--- config.mk ---
export PLATFORM = ihp-sg13g2
export DESIGN_NAME = matrix_rd_stream
export DESIGN_NICKNAME = d
export VERILOG_FILES = /design/src/rtl/matrix_pkg.sv /design/src/rtl/matrix_idx_cnt.sv /design/src/rtl/sync_fifo.sv /design/src/rtl/matrix_rd_stream.sv
export SDC_FILE = /design/constraint.sdc
export NUM_CORES = 1
export LEC_CHECK = 0
export BUFFER_PORTS_ARGS = -buffer_cell sg13g2_buf_2
export CAP_MARGIN = 20
export CORE_MARGIN = 17
export CORE_UTILIZATION = 39
export CTS_CLUSTER_DIAMETER = 40
export DETAILED_ROUTE_END_ITERATION = 6
export SLEW_MARGIN = 20
export SYNTH_ARGS = -nofsm -noshare
export SYNTH_HDL_FRONTEND = slang
export SYNTH_SLANG_ARGS = --single-unit
--- constraint.sdc ---
create_clock -name CLK -period 1.6 [get_ports CLK]
set_input_delay 0.16 -clock CLK [delete_from_list [all_inputs] [get_ports CLK]]
set_output_delay 0.16 -clock CLK [all_outputs]
set_load 0.005 [all_outputs]
--- src/rtl/matrix_pkg.sv ---
// matrix_pkg: shared definitions for the matrix read streamer.
package matrix_pkg;
   typedef enum logic [1:0] {IDLE, RUN, DRAIN} state_t;
endpackage

--- src/rtl/matrix_idx_cnt.sv ---
// matrix_idx_cnt: row-major 2D index walker; column wraps into the next row.
module matrix_idx_cnt #(
   parameter int W = 4
) (
   input  logic         i_clk,
   input  logic         i_rst,
   input  logic         i_clr,
   input  logic         i_adv,
   input  logic [W-1:0] i_row_max,
   input  logic [W-1:0] i_col_max,
   output logic         o_eol,
   output logic         o_row_last
);
   logic [W-1:0] r_row, r_col;
   assign o_eol      = r_col == i_col_max;
   assign o_row_last = r_row == i_row_max;
   always_ff @(posedge i_clk) begin
      if (i_rst || i_clr) begin
         r_row <= '0;
         r_col <= '0;
      end else if (i_adv) begin
         r_col <= o_eol ? '0 : r_col + 1'b1;
         if (o_eol) r_row <= o_row_last ? '0 : r_row + 1'b1;
      end
   end
endmodule

--- src/rtl/sync_fifo.sv ---
// sync_fifo: synchronous FIFO with a registered head element and occupancy count.
module sync_fifo #(
   parameter int WIDTH = 32,
   parameter int DEPTH = 4
) (
   input  logic                    i_clk,
   input  logic                    i_rst,
   input  logic                    i_push,
   input  logic                    i_pop,
   input  logic [WIDTH-1:0]        i_wdata,
   output logic [WIDTH-1:0]        o_rdata,
   output logic [$clog2(DEPTH):0]  o_count,
   output logic                    o_full,
   output logic                    o_empty
);
   localparam int AW = $clog2(DEPTH);
   logic [WIDTH-1:0] r_mem [DEPTH];
   logic [AW-1:0]    r_wptr, r_rptr;
   logic [AW:0]      r_count;
   logic             w_push, w_pop;
   assign w_push  = i_push & ~o_full;
   assign w_pop   = i_pop & ~o_empty;
   assign o_count = r_count;
   assign o_full  = r_count == (AW+1)'(DEPTH);
   assign o_empty = r_count == '0;
   assign o_rdata = r_mem[r_rptr];
   always_ff @(posedge i_clk) begin
      if (i_rst) begin
         r_wptr  <= '0;
         r_rptr  <= '0;
         r_count <= '0;
      end else begin
         if (w_push) r_wptr <= r_wptr + 1'b1;
         if (w_pop) r_rptr <= r_rptr + 1'b1;
         r_count <= r_count + (AW+1)'(w_push) - (AW+1)'(w_pop);
      end
   end
   always_ff @(posedge i_clk)
      if (w_push) r_mem[r_wptr] <= i_wdata;
endmodule

--- src/rtl/matrix_rd_stream.sv ---
// matrix_rd_stream: streams a row-major matrix from a 1-cycle-latency read port
// to a valid/ready sink through a small element buffer.
module matrix_rd_stream
   import matrix_pkg::*;
#(
   parameter int DATA_MSB         = 31,
   parameter int MAT_IDX_SIZE_MSB = 3,
   parameter int FIFO_DEPTH       = 4
) (
   input  logic                      CLK,
   input  logic                      RST,
   input  logic                      start,
   input  logic [MAT_IDX_SIZE_MSB:0] row_idx_size,
   input  logic [MAT_IDX_SIZE_MSB:0] col_idx_size,
   output logic                      busy,
   output logic                      done,
   output logic                      mat_re,
   input  logic                      mat_rvalid,
   input  logic [DATA_MSB:0]         mat_rdata,
   output logic                      m_valid,
   input  logic                      m_ready,
   output logic [DATA_MSB:0]         m_data,
   output logic                      m_eol,
   output logic                      m_last
);
   localparam int CW = $clog2(FIFO_DEPTH) + 1;
   state_t                    r_state, w_next;
   logic [MAT_IDX_SIZE_MSB:0] r_rsz, r_csz;
   logic                      r_inflight, r_done;
   logic                      w_start, w_pop, w_empty, w_full;
   logic                      w_iss_eol, w_iss_row_last, w_out_eol, w_out_row_last;
   logic [CW-1:0]             w_count;
   assign w_start = start & (r_state == IDLE);
   assign w_pop   = m_valid & m_ready;
   assign m_valid = ~w_empty;
   assign m_eol   = m_valid & w_out_eol;
   assign m_last  = m_eol & w_out_row_last;
   assign done    = r_done;
   always_ff @(posedge CLK)
      r_state <= RST ? IDLE : w_next;
   always_comb
      w_next = (r_state == IDLE && start) ? RUN :
               (r_state == RUN && mat_re && w_iss_eol && w_iss_row_last) ? DRAIN :
               (r_state == DRAIN && w_pop && m_last) ? IDLE : r_state;
   // Counting the in-flight read keeps issue from overrunning the buffer.
   always_comb begin
      mat_re = (r_state == RUN) & ~w_full & ((int'(w_count) + int'(r_inflight)) < FIFO_DEPTH);
      busy   = r_state != IDLE;
   end
   always_ff @(posedge CLK) begin
      if (RST) begin
         r_rsz      <= '0;
         r_csz      <= '0;
         r_inflight <= 1'b0;
         r_done     <= 1'b0;
      end else begin
         if (w_start) begin
            r_rsz <= row_idx_size;
            r_csz <= col_idx_size;
         end
         r_inflight <= mat_re;
         r_done     <= w_pop & m_last;
      end
   end
   matrix_idx_cnt #(.W(MAT_IDX_SIZE_MSB+1)) u_iss (
      .i_clk(CLK), .i_rst(RST), .i_clr(w_start), .i_adv(mat_re),
      .i_row_max(r_rsz), .i_col_max(r_csz),
      .o_eol(w_iss_eol), .o_row_last(w_iss_row_last)
   );
   matrix_idx_cnt #(.W(MAT_IDX_SIZE_MSB+1)) u_out (
      .i_clk(CLK), .i_rst(RST), .i_clr(w_start), .i_adv(w_pop),
      .i_row_max(r_rsz), .i_col_max(r_csz),
      .o_eol(w_out_eol), .o_row_last(w_out_row_last)
   );
   // Returns without a matching request are dropped here.
   sync_fifo #(.WIDTH(DATA_MSB+1), .DEPTH(FIFO_DEPTH)) u_fifo (
      .i_clk(CLK), .i_rst(RST), .i_push(mat_rvalid & r_inflight), .i_pop(w_pop),
      .i_wdata(mat_rdata), .o_rdata(m_data), .o_count(w_count),
      .o_full(w_full), .o_empty(w_empty)
   );
endmodule

# Word level (Yosys, flattened, before mapping)
# Memories as Yosys holds them, arrays and structs flattened. A register that Yosys moved wholly into a read port is not among the register bits.
# Cells that the tools add are included.
word_totals:
  ff_bits: 35
  n_memories: 1
  output_inout_bits: 38
  ramBits: 128
  elab_cells: 69
classes:
  addsub: 9
  magnitude_cmp: 1
  reduce_logical: 15
  mux: 11
  n_eq_ne: 7
  n_bitwise: 12
memory_table:
  columns: ["memory", "words", "width", "rd", "rd_ports_with_merged_regs", "write_ports", "line", "rtl"]
  rows:
  - ["u_fifo.r_mem", 4, 32, 1, 1, 1, "sync_fifo.sv:17", "logic [WIDTH-1:0] r_mem [DEPTH];"]
ops:
  columns: ["op", "count"]
  rows:
  - ["$add A4 B1 Y4 const B", 4]
  - ["$eq A4 B4 Y1", 4]
  - ["$mux W4", 4]
  - ["$and A1 B1 Y1", 10]
  - ["$mux W2", 4]
  - ["$logic_and A1 B1 Y1", 6]
  - ["$add A2 B1 Y2 const B", 2]
  - ["$add A3 B1 Y4", 1]
  - ["$lt A4 B3 Y1 const B", 1]
  - ["$reduce_and A2 Y1", 2]
  - ["$reduce_bool A2 Y1", 2]
  - ["$add A3 B1 Y3", 1]
  - ["$eq A3 B3 Y1 const B", 1]
  - ["$logic_not A3 Y1", 1]
  - ["$mux W1", 3]
  - ["$reduce_bool A3 Y1", 1]
  - ["$sub A3 B1 Y3", 1]
  - ["$eq A2 B1 Y1 const B", 1]
  - ["$eq A2 B2 Y1 const B", 1]
  - ["$logic_not A2 Y1", 1]
  - ["$not A1 Y1", 2]
  - ["$reduce_or A2 Y1", 1]
  - ["$logic_or A1 B1 Y1", 1]

# Depth between registers and ports, before layout
# Gate-level depths: netlist of the first run.
depth:
  depth_word: 9
  mapped_depth: 8
  ltp_nobuf: 5

# By module
# From an unflattened synthesis of the first run, not the netlist that was laid out.
unflattened:
  hier_cells: 552
  hier_area_um2: 14116.0
modules_own_cells:
  columns: ["mod", "seq_area_each_um2", "cells_each", "area_per_inst_um2", "instances"]
  rows:
  - ["sync_fifo", 6711.5, 371, 11173.1, 1]
  - ["matrix_idx_cnt", 391.9, 56, 910.8, 2]
  - ["matrix_rd_stream", 587.9, 69, 1121.3, 1]

# Worst setup path after synthesis of the first run
# No wires, ideal clock.
synth_timing:
  kind: "reg-to-reg"
  startpoint: "reg u_fifo.r_count[1], in the netlist u_fifo.o_count[1]"
  endpoint: "mem u_fifo.r_mem[0][12]"
  n_path_buf: 3
  arrival_time_ns: 1.018
  setup_slack_ns: 0.459
  setup_time_ns: 0.123
  stages_incl_launch_ff: 8
  path_cell_list: "dfrbpq_1 > buf_8 > nor2_2 > a21o_1 > buf_4 > nor3_2 > buf_8 > mux2_2"
synth_via:
  elab_chain_len: 5
synth_rtl:
  columns: ["element", "line", "rtl"]
  rows:
  - ["start, declared", "sync_fifo.sv:19", "logic [AW:0] r_count;"]
  - ["start signal, assigned", "sync_fifo.sv:35", "r_count <= r_count + (AW+1)'(w_push) - (AW+1)'(w_pop);"]
  - ["$eq A3 B3 Y1", "sync_fifo.sv:24", "assign o_full = r_count == (AW+1)'(DEPTH);"]
  - ["$not A1 Y1", "sync_fifo.sv:21", "assign w_push = i_push & ~o_full;"]
  - ["$and A1 B1 Y1", "sync_fifo.sv:21", null]
  - ["$mux W1", "sync_fifo.sv:39", "if (w_push) r_mem[r_wptr] <= i_wdata;"]
  - ["$mux W1 (not written as such)", "sync_fifo.sv:39", null]
  - ["end, declared", "sync_fifo.sv:17", null]
# Every way passes these cells.

==> results.cfg, run 1 <==
[detailed_routing]
viasPerCell = 5.400
wl_metal2_um = 12560
drc_errors = 0
drtAntennaViolNets = 0
dr_wl_metal3_um = 10310
wl_um = 22950
drtIter0Drc = 146
wl_per_cell_um = 26.62
route.metal4.wl_um = 81
firstDrtPassIters = 4
via_count = 4655

[worst_setup_path]
end_kind = output port
arrival_ps = 1310
r2r_slack_ps = 250
cp_max_fo = 7
cp_data_required_time_ps = 1440
path_class = flip-flop to output port
reg2reg_depth = 6
start_kind = flip-flop
r2r_end = u_fifo.r_mem[0][0]$_DFFE_PP_
reg2reg_from = u_fifo.o_count[1]$_SDFF_PP0_

[sta]
setup_viol = 0
tns_ps = 0
timing.fmax_ghz = 0.6790
timing.final.crit_share = 0.9205
grt_setup_unrepaired = false
post-route-min-period_ps = 1473
slew_violations = 0
drv_fanout = 1
max_slew_margin = 0.8790
tightest_slew_ps = 303.4
hold_viol_final = 0
fin_ws_ps = 127.2
fin_skew_ps = 8.568

[synthesis]
synth_seq_area_share = 0.5930
ys_warn_count = 1
syn_area_sq_um = 13630
syn_avg_cell_area_sq_um = 26.42
syn_inst = 516
synth_top_cell_area_share = 0.5930
ys_top_cells_by_area = dfrbpq_1 (59%), mux2_1 (17%), mux4_1 (8.9%)
ys.flop_type = dfrbpq_1
yosysMostFrequentCell = dfrbpq_1
ys_ff_latch = 165
synth_top_cell_by_area = dfrbpq_1
synth_commonest_cells = dfrbpq_1 (165), mux2_1 (126), mux4_1 (32), nand2_1 (29), nor2_1 (28)
ys_types = 32

[clocking]
cts_buffer_depth = 3
cts_root_buffer = buf_8
clk_pin_slew_worst_paths_ps = 30
cts-htree-levels = 5
cts_tree = done
cts_buffers = 49
clkSinkCount = 165
insertion_delay_ps = 370

[global_route]
grt_usage = 0.06488
grt_start_max_net_pins = 17
grt_pass1_wl_um = 36660
overflow = 0
antenna_found_initial = 0
grt_pass1_vias = 5403

[cells_and_area]
drive_above_1_share = 0.1798
synthToLayoutAreaGrowth_pct = 29.58
nNetsFinal = 904
antenna_cells = 0

[run_status]
violations = max-fanout violations
status = finished with violations

[die]
tap_cells = 0
initial_core_util = 0.4034
io_pins = 83
fp-row-count = 48
die_w_um = 221.0
die_height_um = 221.0
dieArea_sq_um = 48820
fp.coreArea_sq_um = 33790

[power]
p_comb_frac = 0.094
pwr-share-clk = 0.367
netSwitchingFraction = 0.1609
intPower_w = 0.009824
p_switching_w = 0.001884
seqPwrFrac = 0.539
p_leak_nw = 1139
ir_drop_uv = 11550
power_density_nw_per_um2 = 662.9

[min_path]
whs_endpoint = u_fifo.r_mem[1][0]$_DFFE_PP_
hold_depth = 2
hold_path_class = input pin to flip-flop
hp-start = mat_rdata[0]

[placement]
io_buffers = 82
pre_cts_slack_ps = 232.4
gp_congestion = 0.5013
dp_hpwl_um = 17290

[job]
maxCapViolations = 0
-- critical path, cell delays in order, from the launching register on --
cell and delay [ps]:
dfrbpq_1 320, buf_2 250, mux4_1 280, buf_2 90
-- state kept, by name, summed over array words and instances (netlist names), named ones only --
| signal | flops |
|---|---|
| done | 1 |
| r_csz | 4 |
| r_inflight | 1 |
| r_rsz | 4 |
| r_state | 2 |
| u_fifo.o_count | 3 |
| u_fifo.r_mem | 128 |
| u_fifo.r_rptr | 2 |
| u_fifo.r_wptr | 2 |
| u_iss.r_col | 4 |
| u_iss.r_row | 4 |
| u_out.r_col | 4 |
| u_out.r_row | 4 |
-- metrics by stage --
stage	power, W	hold WS (ps)	util	cells	instance area (sq um)
finish	0.01171	23.23	0.5227	862	17660
detailed placement	0.007403	309.5	0.4582	768	15480
floorplan	0.006953	265.8	-	680	14820
global placement	0.007371	307.5	0.4582	768	15480
global route	0.01210	0.2474	0.5227	862	17660
CTS	0.01178	0.9797	0.5209	858	17600
-- power groups by stage --
stage / Clock (W) / Combinational (W) / Sequential [W]
6_report: 0.00430 / 0.00110 / 0.00631
5_1_grt: 0.00455 / 0.00122 / 0.00634
4_1_cts: 0.00436 / 0.00111 / 0.00631
3_5_place_dp: 0 / 0.00105 / 0.00635
3_3_place_gp: 0 / 0.00103 / 0.00634
2_1_floorplan: 0 / 0.000665 / 0.00629
-- per-layer routing --
layer / up-vias / global-route usage / share of wire
Metal1: 2535 / - / -
Metal2: 2100 / 0.1598 / 0.55
Metal3: 20 / 0.1051 / 0.45
Metal4: 0 / 0 / 0.0035
Metal5: - / 0 / 0
-- kinds of logic (layout without fill, tap and decap cells) --
kind of cell | count (synthesis) | in the layout | synth area share
flops | 165 | 165 | 0.5930
mux | 161 | 161 | 0.2615
compound gates | 19 | 19 | 0.01384
simple gates | 94 | 94 | 0.05923
xor+xnor | 36 | 36 | 0.03833
buf+inv | 40 | 222 | 0.03354
other cells | 1 | 165 | 0.0005324
-- cell type report --
cell class                      instances  area [sq um]
Multi-Input combinational cell        310          5084
Timing Repair Buffer                  162          1735
Clock inverter                          5         27.22
Tie cell                              165          1198
Clock buffer                           49          1504
Fill cell                            1778         16130
Inverter                                6         32.66
Sequential cell                       165          8083
-- how the worst max path moves through the flow --
stage / start / to / slack [ps] / depth (start not counted)
after global placement: mat_rvalid / u_fifo.r_mem[0][0]$_DFFE_PP_ / 300 / 7
final: flip-flop / m_data[29] / 130 / 3
after CTS: flip-flop / m_data[15] / 1 / 3
after global routing: flip-flop / m_data[31] / 10 / 3
after detailed placement: u_fifo.o_count[1]$_SDFF_PP0_ / u_fifo.r_mem[0][1]$_DFFE_PP_ / 230 / 6
after floorplan: u_fifo.o_count[1]$_SDFF_PP0_ / u_fifo.r_mem[0][12]$_DFFE_PP_ / 460 / 7
-- cell usage in the layout (no fill, tap or decap), types with 2 or more instances in the layout --
cell type / Yosys / layout
dlygate4sd3_1: 0 / 38
nor3_1: 2 / 2
buf_16: 0 / 16
xnor2_1: 13 / 13
nor2b_1: 2 / 2
mux2_2: 3 / 3
nor2_1: 28 / 28
nand2_1: 29 / 29
and3_1: 2 / 2
nand4_1: 6 / 6
nor4_1: 3 / 3
a21oi_1: 13 / 13
nand3b_1: 2 / 2
buf_4: 3 / 4
xor2_1: 23 / 23
dfrbpq_1: 165 / 165
and2_1: 4 / 4
buf_2: 14 / 93
nand3_1: 10 / 10
mux2_1: 126 / 126
inv_1: 6 / 11
mux4_1: 32 / 32
a21o_1: 3 / 3
o21ai_1: 2 / 2
buf_1: 9 / 26
buf_8: 8 / 34
tiehi: 1 / 165
-- repair_timing --
action / in CTS / in global routing
hold buffers: 36 / 2
setup endpoints to repair: 0 / 14
setup buffers: 0 / 2
hold endpoints to repair: 73 / 8
resized for setup: 0 / 2
(Power assumes the default switching activity.)
==> run 2: changes to the inputs <==
Settings changed: ABC_AREA from default to 1.
==> run 2 against run 1 <==
The run still ends with max-fanout violations unresolved. Critical path depth grew 3. Maximum frequency grew 0.48%. Register-to-register slack gained 50 ps. Sequential cell count is the same. First-iteration DRC count grew 40%. Cell area is essentially flat. Synthesized cell count grew 64%.
==> results.cfg, run 2 <==
[min_path]
whs_endpoint = u_fifo.r_mem[3][19]$_DFFE_PP_
hp-start = mat_rdata[19]
hold_depth = 3
hold_path_class = input pin to flip-flop

[detailed_routing]
via_count = 6147
wl_um = 25340
drtIter0Drc = 204
drc_errors = 0
drtAntennaViolNets = 0
wl_per_cell_um = 21.37
viasPerCell = 5.183
firstDrtPassIters = 4

[synthesis]
synthMuxAreaShare = 0
syn_avg_cell_area_sq_um = 16.59
synth_top_cell_area_share = 0.5767
syn_area_sq_um = 14020
synth_comb_area_leader = compound AO/OA/AOI/OAI gates
yosysMostFrequentCell = nand2_1
synth_commonest_cells = nand2_1 (213), dfrbpq_1 (165), o21ai_1 (137), a21oi_1 (83), inv_1 (52)
ys_ff_latch = 165
syn_inst = 845
synth-compound-area-share = 0.1682
synth_simple_gate_area_frac = 0.1622
ys_warn_count = 1
ys_top_cells_by_area = dfrbpq_1 (58%), nand2_1 (11%), o21ai_1 (8.9%)
ys.flop_type = dfrbpq_1
synth_seq_area_share = 0.5767
synth_top_cell_by_area = dfrbpq_1
synth-xor-area-share = 0.02692
ys_types = 27

[worst_setup_path]
path_delay_family = buffers and inverters
reg2reg_depth = 7
cp_max_fo = 7
end_kind = output port
slowest_delay_ps = 250
path_class = flip-flop to output port
r2r_slack_ps = 300
arrival_ps = 1310
cp_cell_sequence = buf_2 -> buf_2 -> buf_2 -> a21oi_1 -> a22oi_1 -> buf_2
crit_path_frequent_cell = buf_2
crit_slowest_cell = dfrbpq_1
r2r_end = u_fifo.r_mem[2][27]$_DFFE_PP_
reg2reg_from = u_fifo.o_count[1]$_SDFF_PP0_
start_kind = flip-flop
cp_data_required_time_ps = 1440
critical_path_buf_inv_count = 4

[power]
power_density_nw_per_um2 = 715.8
p_leak_nw = 1178
ir_drop_uv = 11760

[sta]
setup_viol = 0
tightest_slew_ps = 297.0
slew_violations = 0
tns_ps = 0
grt_setup_unrepaired = false
drv_fanout = 1
post-route-min-period_ps = 1466
timing.fmax_ghz = 0.6822
fin_skew_ps = 8.147
max_slew_margin = 0.8816
hold_viol_final = 0
timing.final.crit_share = 0.9161

[cells_and_area]
drive_above_1_share = 0.1425
nNetsFinal = 1228
final_cell_area_sq_um = 17680
largest_register_ffs = 128
fill_cells = 2023
synthToLayoutAreaGrowth_pct = 26.11
antenna_cells = 0
final_common_cell = nand2_1
largest_register = u_fifo.r_mem
final_cell_mix = nand2_1 (213), dfrbpq_1 (165), tiehi (165), o21ai_1 (137), buf_2 (101)

[global_route]
grt_usage = 0.06859
grt_pass1_vias = 6633
grt_start_max_net_pins = 17
antenna_found_initial = 0
overflow = 0
grt_pass1_wl_um = 41000

[placement]
io_buffers = 82
dp_hpwl_um = 19490
gp_congestion = 0.4921
place_area_sq_um = 15950

[run_status]
violations = max-fanout violations
status = finished with violations

[clocking]
clk_pin_slew_worst_paths_ps = 30
cts_tree = done
cts-htree-levels = 5
cts_buffer_depth = 3
cts_setup_buffers = 0
cts_buffers = 49
clkSinkCount = 165
cts_root_buffer = buf_8
insertion_delay_ps = 370

[die]
io_pins = 83
tap_cells = 0
dieArea_sq_um = 49990
initial_core_util = 0.4002
fp.coreArea_sq_um = 35030
die_height_um = 223.6
fp-row-count = 49
die_w_um = 223.6

[job]
maxCapViolations = 0
## run 2: cell types whose count changed in the layout (fill, tap and decap cells not counted), moves of 12 or more
cell	delta
mux4_1	-32
nand2_1	+184
nor3_1	+12
o21ai_1	+135
dlygate4sd3_1	-28
buf_1	+37
inv_1	+44
mux2_1	-126
xor2_1	-14
a22oi_1	+32
a21oi_1	+70
## run 2: metal layers
layer	up-vias	GRT usage	routed length, um
Metal5	-	0	0
Metal4	0	0	282
Metal3	43	0.1162	11640
Metal2	2658	0.1630	13420
Metal1	3446	-	-
## run 2: worst max path at each step
stage                                 start                       endpoint  slack (ps)  cells after the start
2_1_floorplan  u_fifo.o_count[1]$_SDFF_PP0_  u_fifo.r_mem[3][10]$_DFFE_PP_         660                      8
3_5_place_dp   u_fifo.o_count[1]$_SDFF_PP0_  u_fifo.r_mem[2][27]$_DFFE_PP_         270                      7
4_1_cts                           flip-flop                      m_data[3]          20                      6
6_report                          flip-flop                     m_data[18]         130                      6
3_3_place_gp                     mat_rvalid  u_fifo.r_mem[2][25]$_DFFE_PP_         320                      8
5_1_grt                           flip-flop                      m_data[3]          10                      6
## run 2: timing repair
item / CTS / global route
resized for setup: 1 / 15
hold buffers: 9 / 1
endpoints found under the setup margin: 4 / 30
hold endpoints to repair: 11 / 1
## run 2: worst register-to-register path: stages, from the launching register on
cell and delay, ps:
dfrbpq_1 230, nor2_1 60, a21o_2 170, inv_2 50, nand3_1 130, buf_1 220, buf_1 190, o21ai_1 120
## run 2: layout make-up
class | instances | area [sq um] | area share
flip-flops and latches | 165 | 8083 | 0.4573
multi-input cells | 572 | 5010 | 0.2834
repair buffers | 174 | 1537 | 0.08693
clock buffers | 49 | 1504 | 0.08509
tie cells | 165 | 1198 | 0.06774
inverters | 56 | 319.3 | 0.01806
clock inverters | 5 | 27.22 | 0.001540
## run 2: where the power goes
| part | internal [W] | switching (W) |
|---|---|---|
| sequential | 0.00636 | 0.000222 |
| clock | 0.00297 | 0.00134 |
| combinational | 0.000774 | 0.000980 |
| total | 0.0101 | 0.00254 |
## run 2: cell families (layout without fill, tap and decap cells)
logic type,count (synthesis),in the layout
buffers and inverters,107,284
DFF,165,165
AOI/OAI and AO/OA,253,253
and+or+nand+nor,293,293
xor gates and xnor gates,26,26
other,1,165
## run 2: stage by stage
stage                     std cells  total power, W    util  setup WS (ps)  hold WS [ps]
final                          1186         0.01265  0.5047          134.2         33.07
after global routing           1186         0.01320  0.5047          11.34         4.929
after CTS                      1185         0.01273  0.5034          15.53         3.341
after detailed placement       1122        0.008374  0.4555          273.9         281.9
after global placement         1122        0.008333  0.4555          322.4         277.4
after floorplan                1009        0.007582       -          663.1         259.6
==> run 3: changes to the inputs <==
Settings changed: GPL_TIMING_DRIVEN from default to 0, SYNTH_HIERARCHICAL from default to 1.
==> run 3 against run 2 <==
The flow still finishes with violations (max-fanout violations). Non-clock buffer count rose by 26. Setup slack worse by 64 ps. Largest power group unchanged. Sequential power shrank 0.6%. Register-to-register slack lost 120 ps. Clock skew up 9.8 ps. Sequential share of layout area fell by 2.3 points. Synthesized cell count is 5.0% higher. Cell area up 5.4%. Critical path depth increased by 1. Clock-buffer cell count did not move. Synthesized area is 2.8% higher. Core utilization is 1.0 points higher.
==> results.cfg, run 3 <==
[detailed_routing]
drtAntennaViolNets = 0
wl_per_cell_um = 24.62
firstDrtPassIters = 5
viasPerCell = 5.366
route.metal4.wl_um = 1055
wl_um = 30800
dr_wl_metal3_um = 13920
drtIter0Drc = 299
via_count = 6713
drc_errors = 0
wl_metal2_um = 15820

[placement]
place_inst = 1181
gp_congestion = 0.5002
dp_hpwl_um = 23340
io_buffers = 82
pre_cts_slack_ps = 44.05

[global_route]
grt_pass1_vias = 6968
overflow = 0
grt_usage = 0.07992
grt_pass1_wl_um = 47180
grt_start_max_net_pins = 17
antenna_found_initial = 0

[clocking]
cts_tree = done
clkSinkCount = 165
cts-htree-levels = 5
insertion_delay_ps = 380
cts_root_buffer = buf_8
cts_buffer_depth = 3
cts_buffers = 49
clk_pin_slew_worst_paths_ps = 30

[worst_setup_path]
cp_max_fo = 8
r2r_slack_ps = 180
reg2reg_from = u_fifo/o_count[1]$_SDFF_PP0_
end_kind = output port
path_class = flip-flop to output port
start_kind = flip-flop
reg2reg_depth = 10
crit_slowest_cell = dfrbpq_1
crit_path_frequent_cell = buf_2
slowest_delay_ps = 190
critPathCapture = m_data[25]
arrival_ps = 1370
r2r_end = u_fifo/r_mem[3][4]$_DFFE_PP_
cp_cell_sequence = buf_2 -> buf_4 -> buf_1 -> buf_2 -> a21oi_1 -> a22oi_1 -> buf_2
cp_data_required_time_ps = 1440

[synthesis]
synth-compound-area-share = 0.1653
synth_seq_area_share = 0.5608
synth_commonest_cells = nand2_1 (227), dfrbpq_1 (165), o21ai_1 (137), a21oi_1 (73), inv_1 (68)
synth_comb_area_leader = simple AND/OR/NAND/NOR gates
synth_top_cell_area_share = 0.5608
ys_ff_latch = 165
ys_warn_count = 6
ys.flop_type = dfrbpq_1
synth-xor-area-share = 0.02417
synth_top_cell_by_area = dfrbpq_1
ys_top_cells_by_area = dfrbpq_1 (56%), nand2_1 (11%), o21ai_1 (8.6%)
yosysMostFrequentCell = nand2_1
syn_avg_cell_area_sq_um = 16.25
syn_inst = 887
ys_types = 29
syn_area_sq_um = 14420
synthMuxAreaShare = 0
synth_simple_gate_area_frac = 0.1745

[sta]
drv_fanout = 1
fin_ws_ps = 69.76
hold_ws_ps = 22.65
fin_skew_ps = 17.95
post-route-min-period_ps = 1530
grt_setup_unrepaired = true
hold_viol_final = 0
setup_viol = 0
tightest_slew_ps = 277.0
timing.final.crit_share = 0.9564
timing.fmax_ghz = 0.6535
slew_violations = 0
max_slew_margin = 0.8895

[die]
initial_core_util = 0.3982
io_pins = 83
tap_cells = 0
die_w_um = 226.3
dieArea_sq_um = 51190
die_height_um = 226.3
fp.coreArea_sq_um = 36200
fp-row-count = 50

[cells_and_area]
final_common_cell = nand2_1
synthToLayoutAreaGrowth_pct = 29.25
largest_register = u_fifo/r_mem
nNetsFinal = 1293
drive_above_1_share = 0.1886
final_cell_mix = nand2_1 (227), tiehi (165), dfrbpq_1 (164), o21ai_1 (137), buf_2 (107)
fill_cells = 2080
antenna_cells = 0
largest_register_ffs = 128
finalNonFillerCells = 1251
final_core_util = 0.5147

[min_path]
hp-start = col_idx_size[1]
hold_path_class = input pin to flip-flop

[power]
p_leak_nw = 1204
pwr-share-clk = 0.356
seqPwrFrac = 0.538
ir_drop_uv = 9702
power_density_nw_per_um2 = 653.3
p_switching_w = 0.002235
netSwitchingFraction = 0.1836
power_w = 0.01217
intPower_w = 0.009936
p_comb_frac = 0.106

[run_status]
violations = max-fanout violations
status = finished with violations

[job]
maxCapViolations = 0
==> run 3: cell types whose count changed after synthesis, moves of 4 or more <==
cell | before | now
nand2_1 | 213 | 227
nor2_1 | 28 | 24
xor2_1 | 9 | 5
nand2_2 | 5 | 13
a21oi_2 | 0 | 9
inv_1 | 52 | 68
nor2_2 | 4 | 11
a21oi_1 | 83 | 73
==> run 3: cells by family after synthesis <==
kind of cell           after synthesis
AO/OA/AOI/OAI                      251
XOR/XNOR                            24
buffers and inverters              124
flip-flops                         165
other                                4
AND/OR/NAND/NOR                    319
==> run 3: power groups by stage <==
stage,logic (W),registers (W),clock network (W)
after floorplan,0.000735,0.00654,0
after global placement,0.00124,0.00658,0
after detailed placement,0.00128,0.00659,0
after CTS,0.00129,0.00655,0.00437
after global routing,0.00147,0.00658,0.00457
final,0.00129,0.00655,0.00433
==> run 3: worst max-delay path: cells and delay by family, from the launching register on <==
family                 cells  cell delay, ps
buffers and inverters      5             620
AO/OA/AOI/OAI              2             200
flip-flops                 1             190
==> run 3: worst min-delay path by stage <==
stage | end | slack, ps | cells past startpoint
after global placement | u_fifo/r_mem[3][8]$_DFFE_PP_ | 280 | 2
final | r_csz[1]$_SDFFE_PP0P_ | 20 | 3
after floorplan | r_state[0]$_SDFFE_PP0P_ | 210 | 1
after detailed placement | u_fifo/r_mem[3][17]$_DFFE_PP_ | 280 | 2
after global routing | u_fifo/r_mem[3][27]$_DFFE_PP_ | 5 | 3
after CTS | r_csz[1]$_SDFFE_PP0P_ | 0.06 | 3
==> run 3: metrics by stage <==
stage / TNS, ps / area [sq um]
2_1_floorplan: 0 / 15580
5_1_grt: -7.608 / 18630
4_1_cts: 0 / 18360
6_report: 0 / 18630
3_3_place_gp: 0 / 16330
3_5_place_dp: 0 / 16700
==> run 3: routing by layer <==
layer	share of wire	GRT usage	up-vias
Metal1	-	-	3602
Metal2	0.51	0.1928	2958
Metal3	0.45	0.1324	153
Metal4	0.034	0.0005976	0
Metal5	0	0	-
==> run 3: final cells by class <==
type                            count  area [sq um]  area share
Buffer                             50         636.9     0.03418
Clock buffer                       49          1504     0.08073
Clock inverter                      5         27.22    0.001461
Inverter                           73         419.1     0.02249
Multi-Input combinational cell    594          5251      0.2818
Sequential cell                   165          8085      0.4339
Tie cell                          165          1198     0.06427
Timing Repair Buffer              150          1511     0.08112
==> run 3: repair_timing <==
action                                  in CTS  in global routing
pin swaps                                    0                  1
setup buffers                                0                  0
endpoints found under the setup margin      29                 79
resized for setup                           17                 27
endpoints found under the hold margin        7                 20
hold buffers                                 6                 11
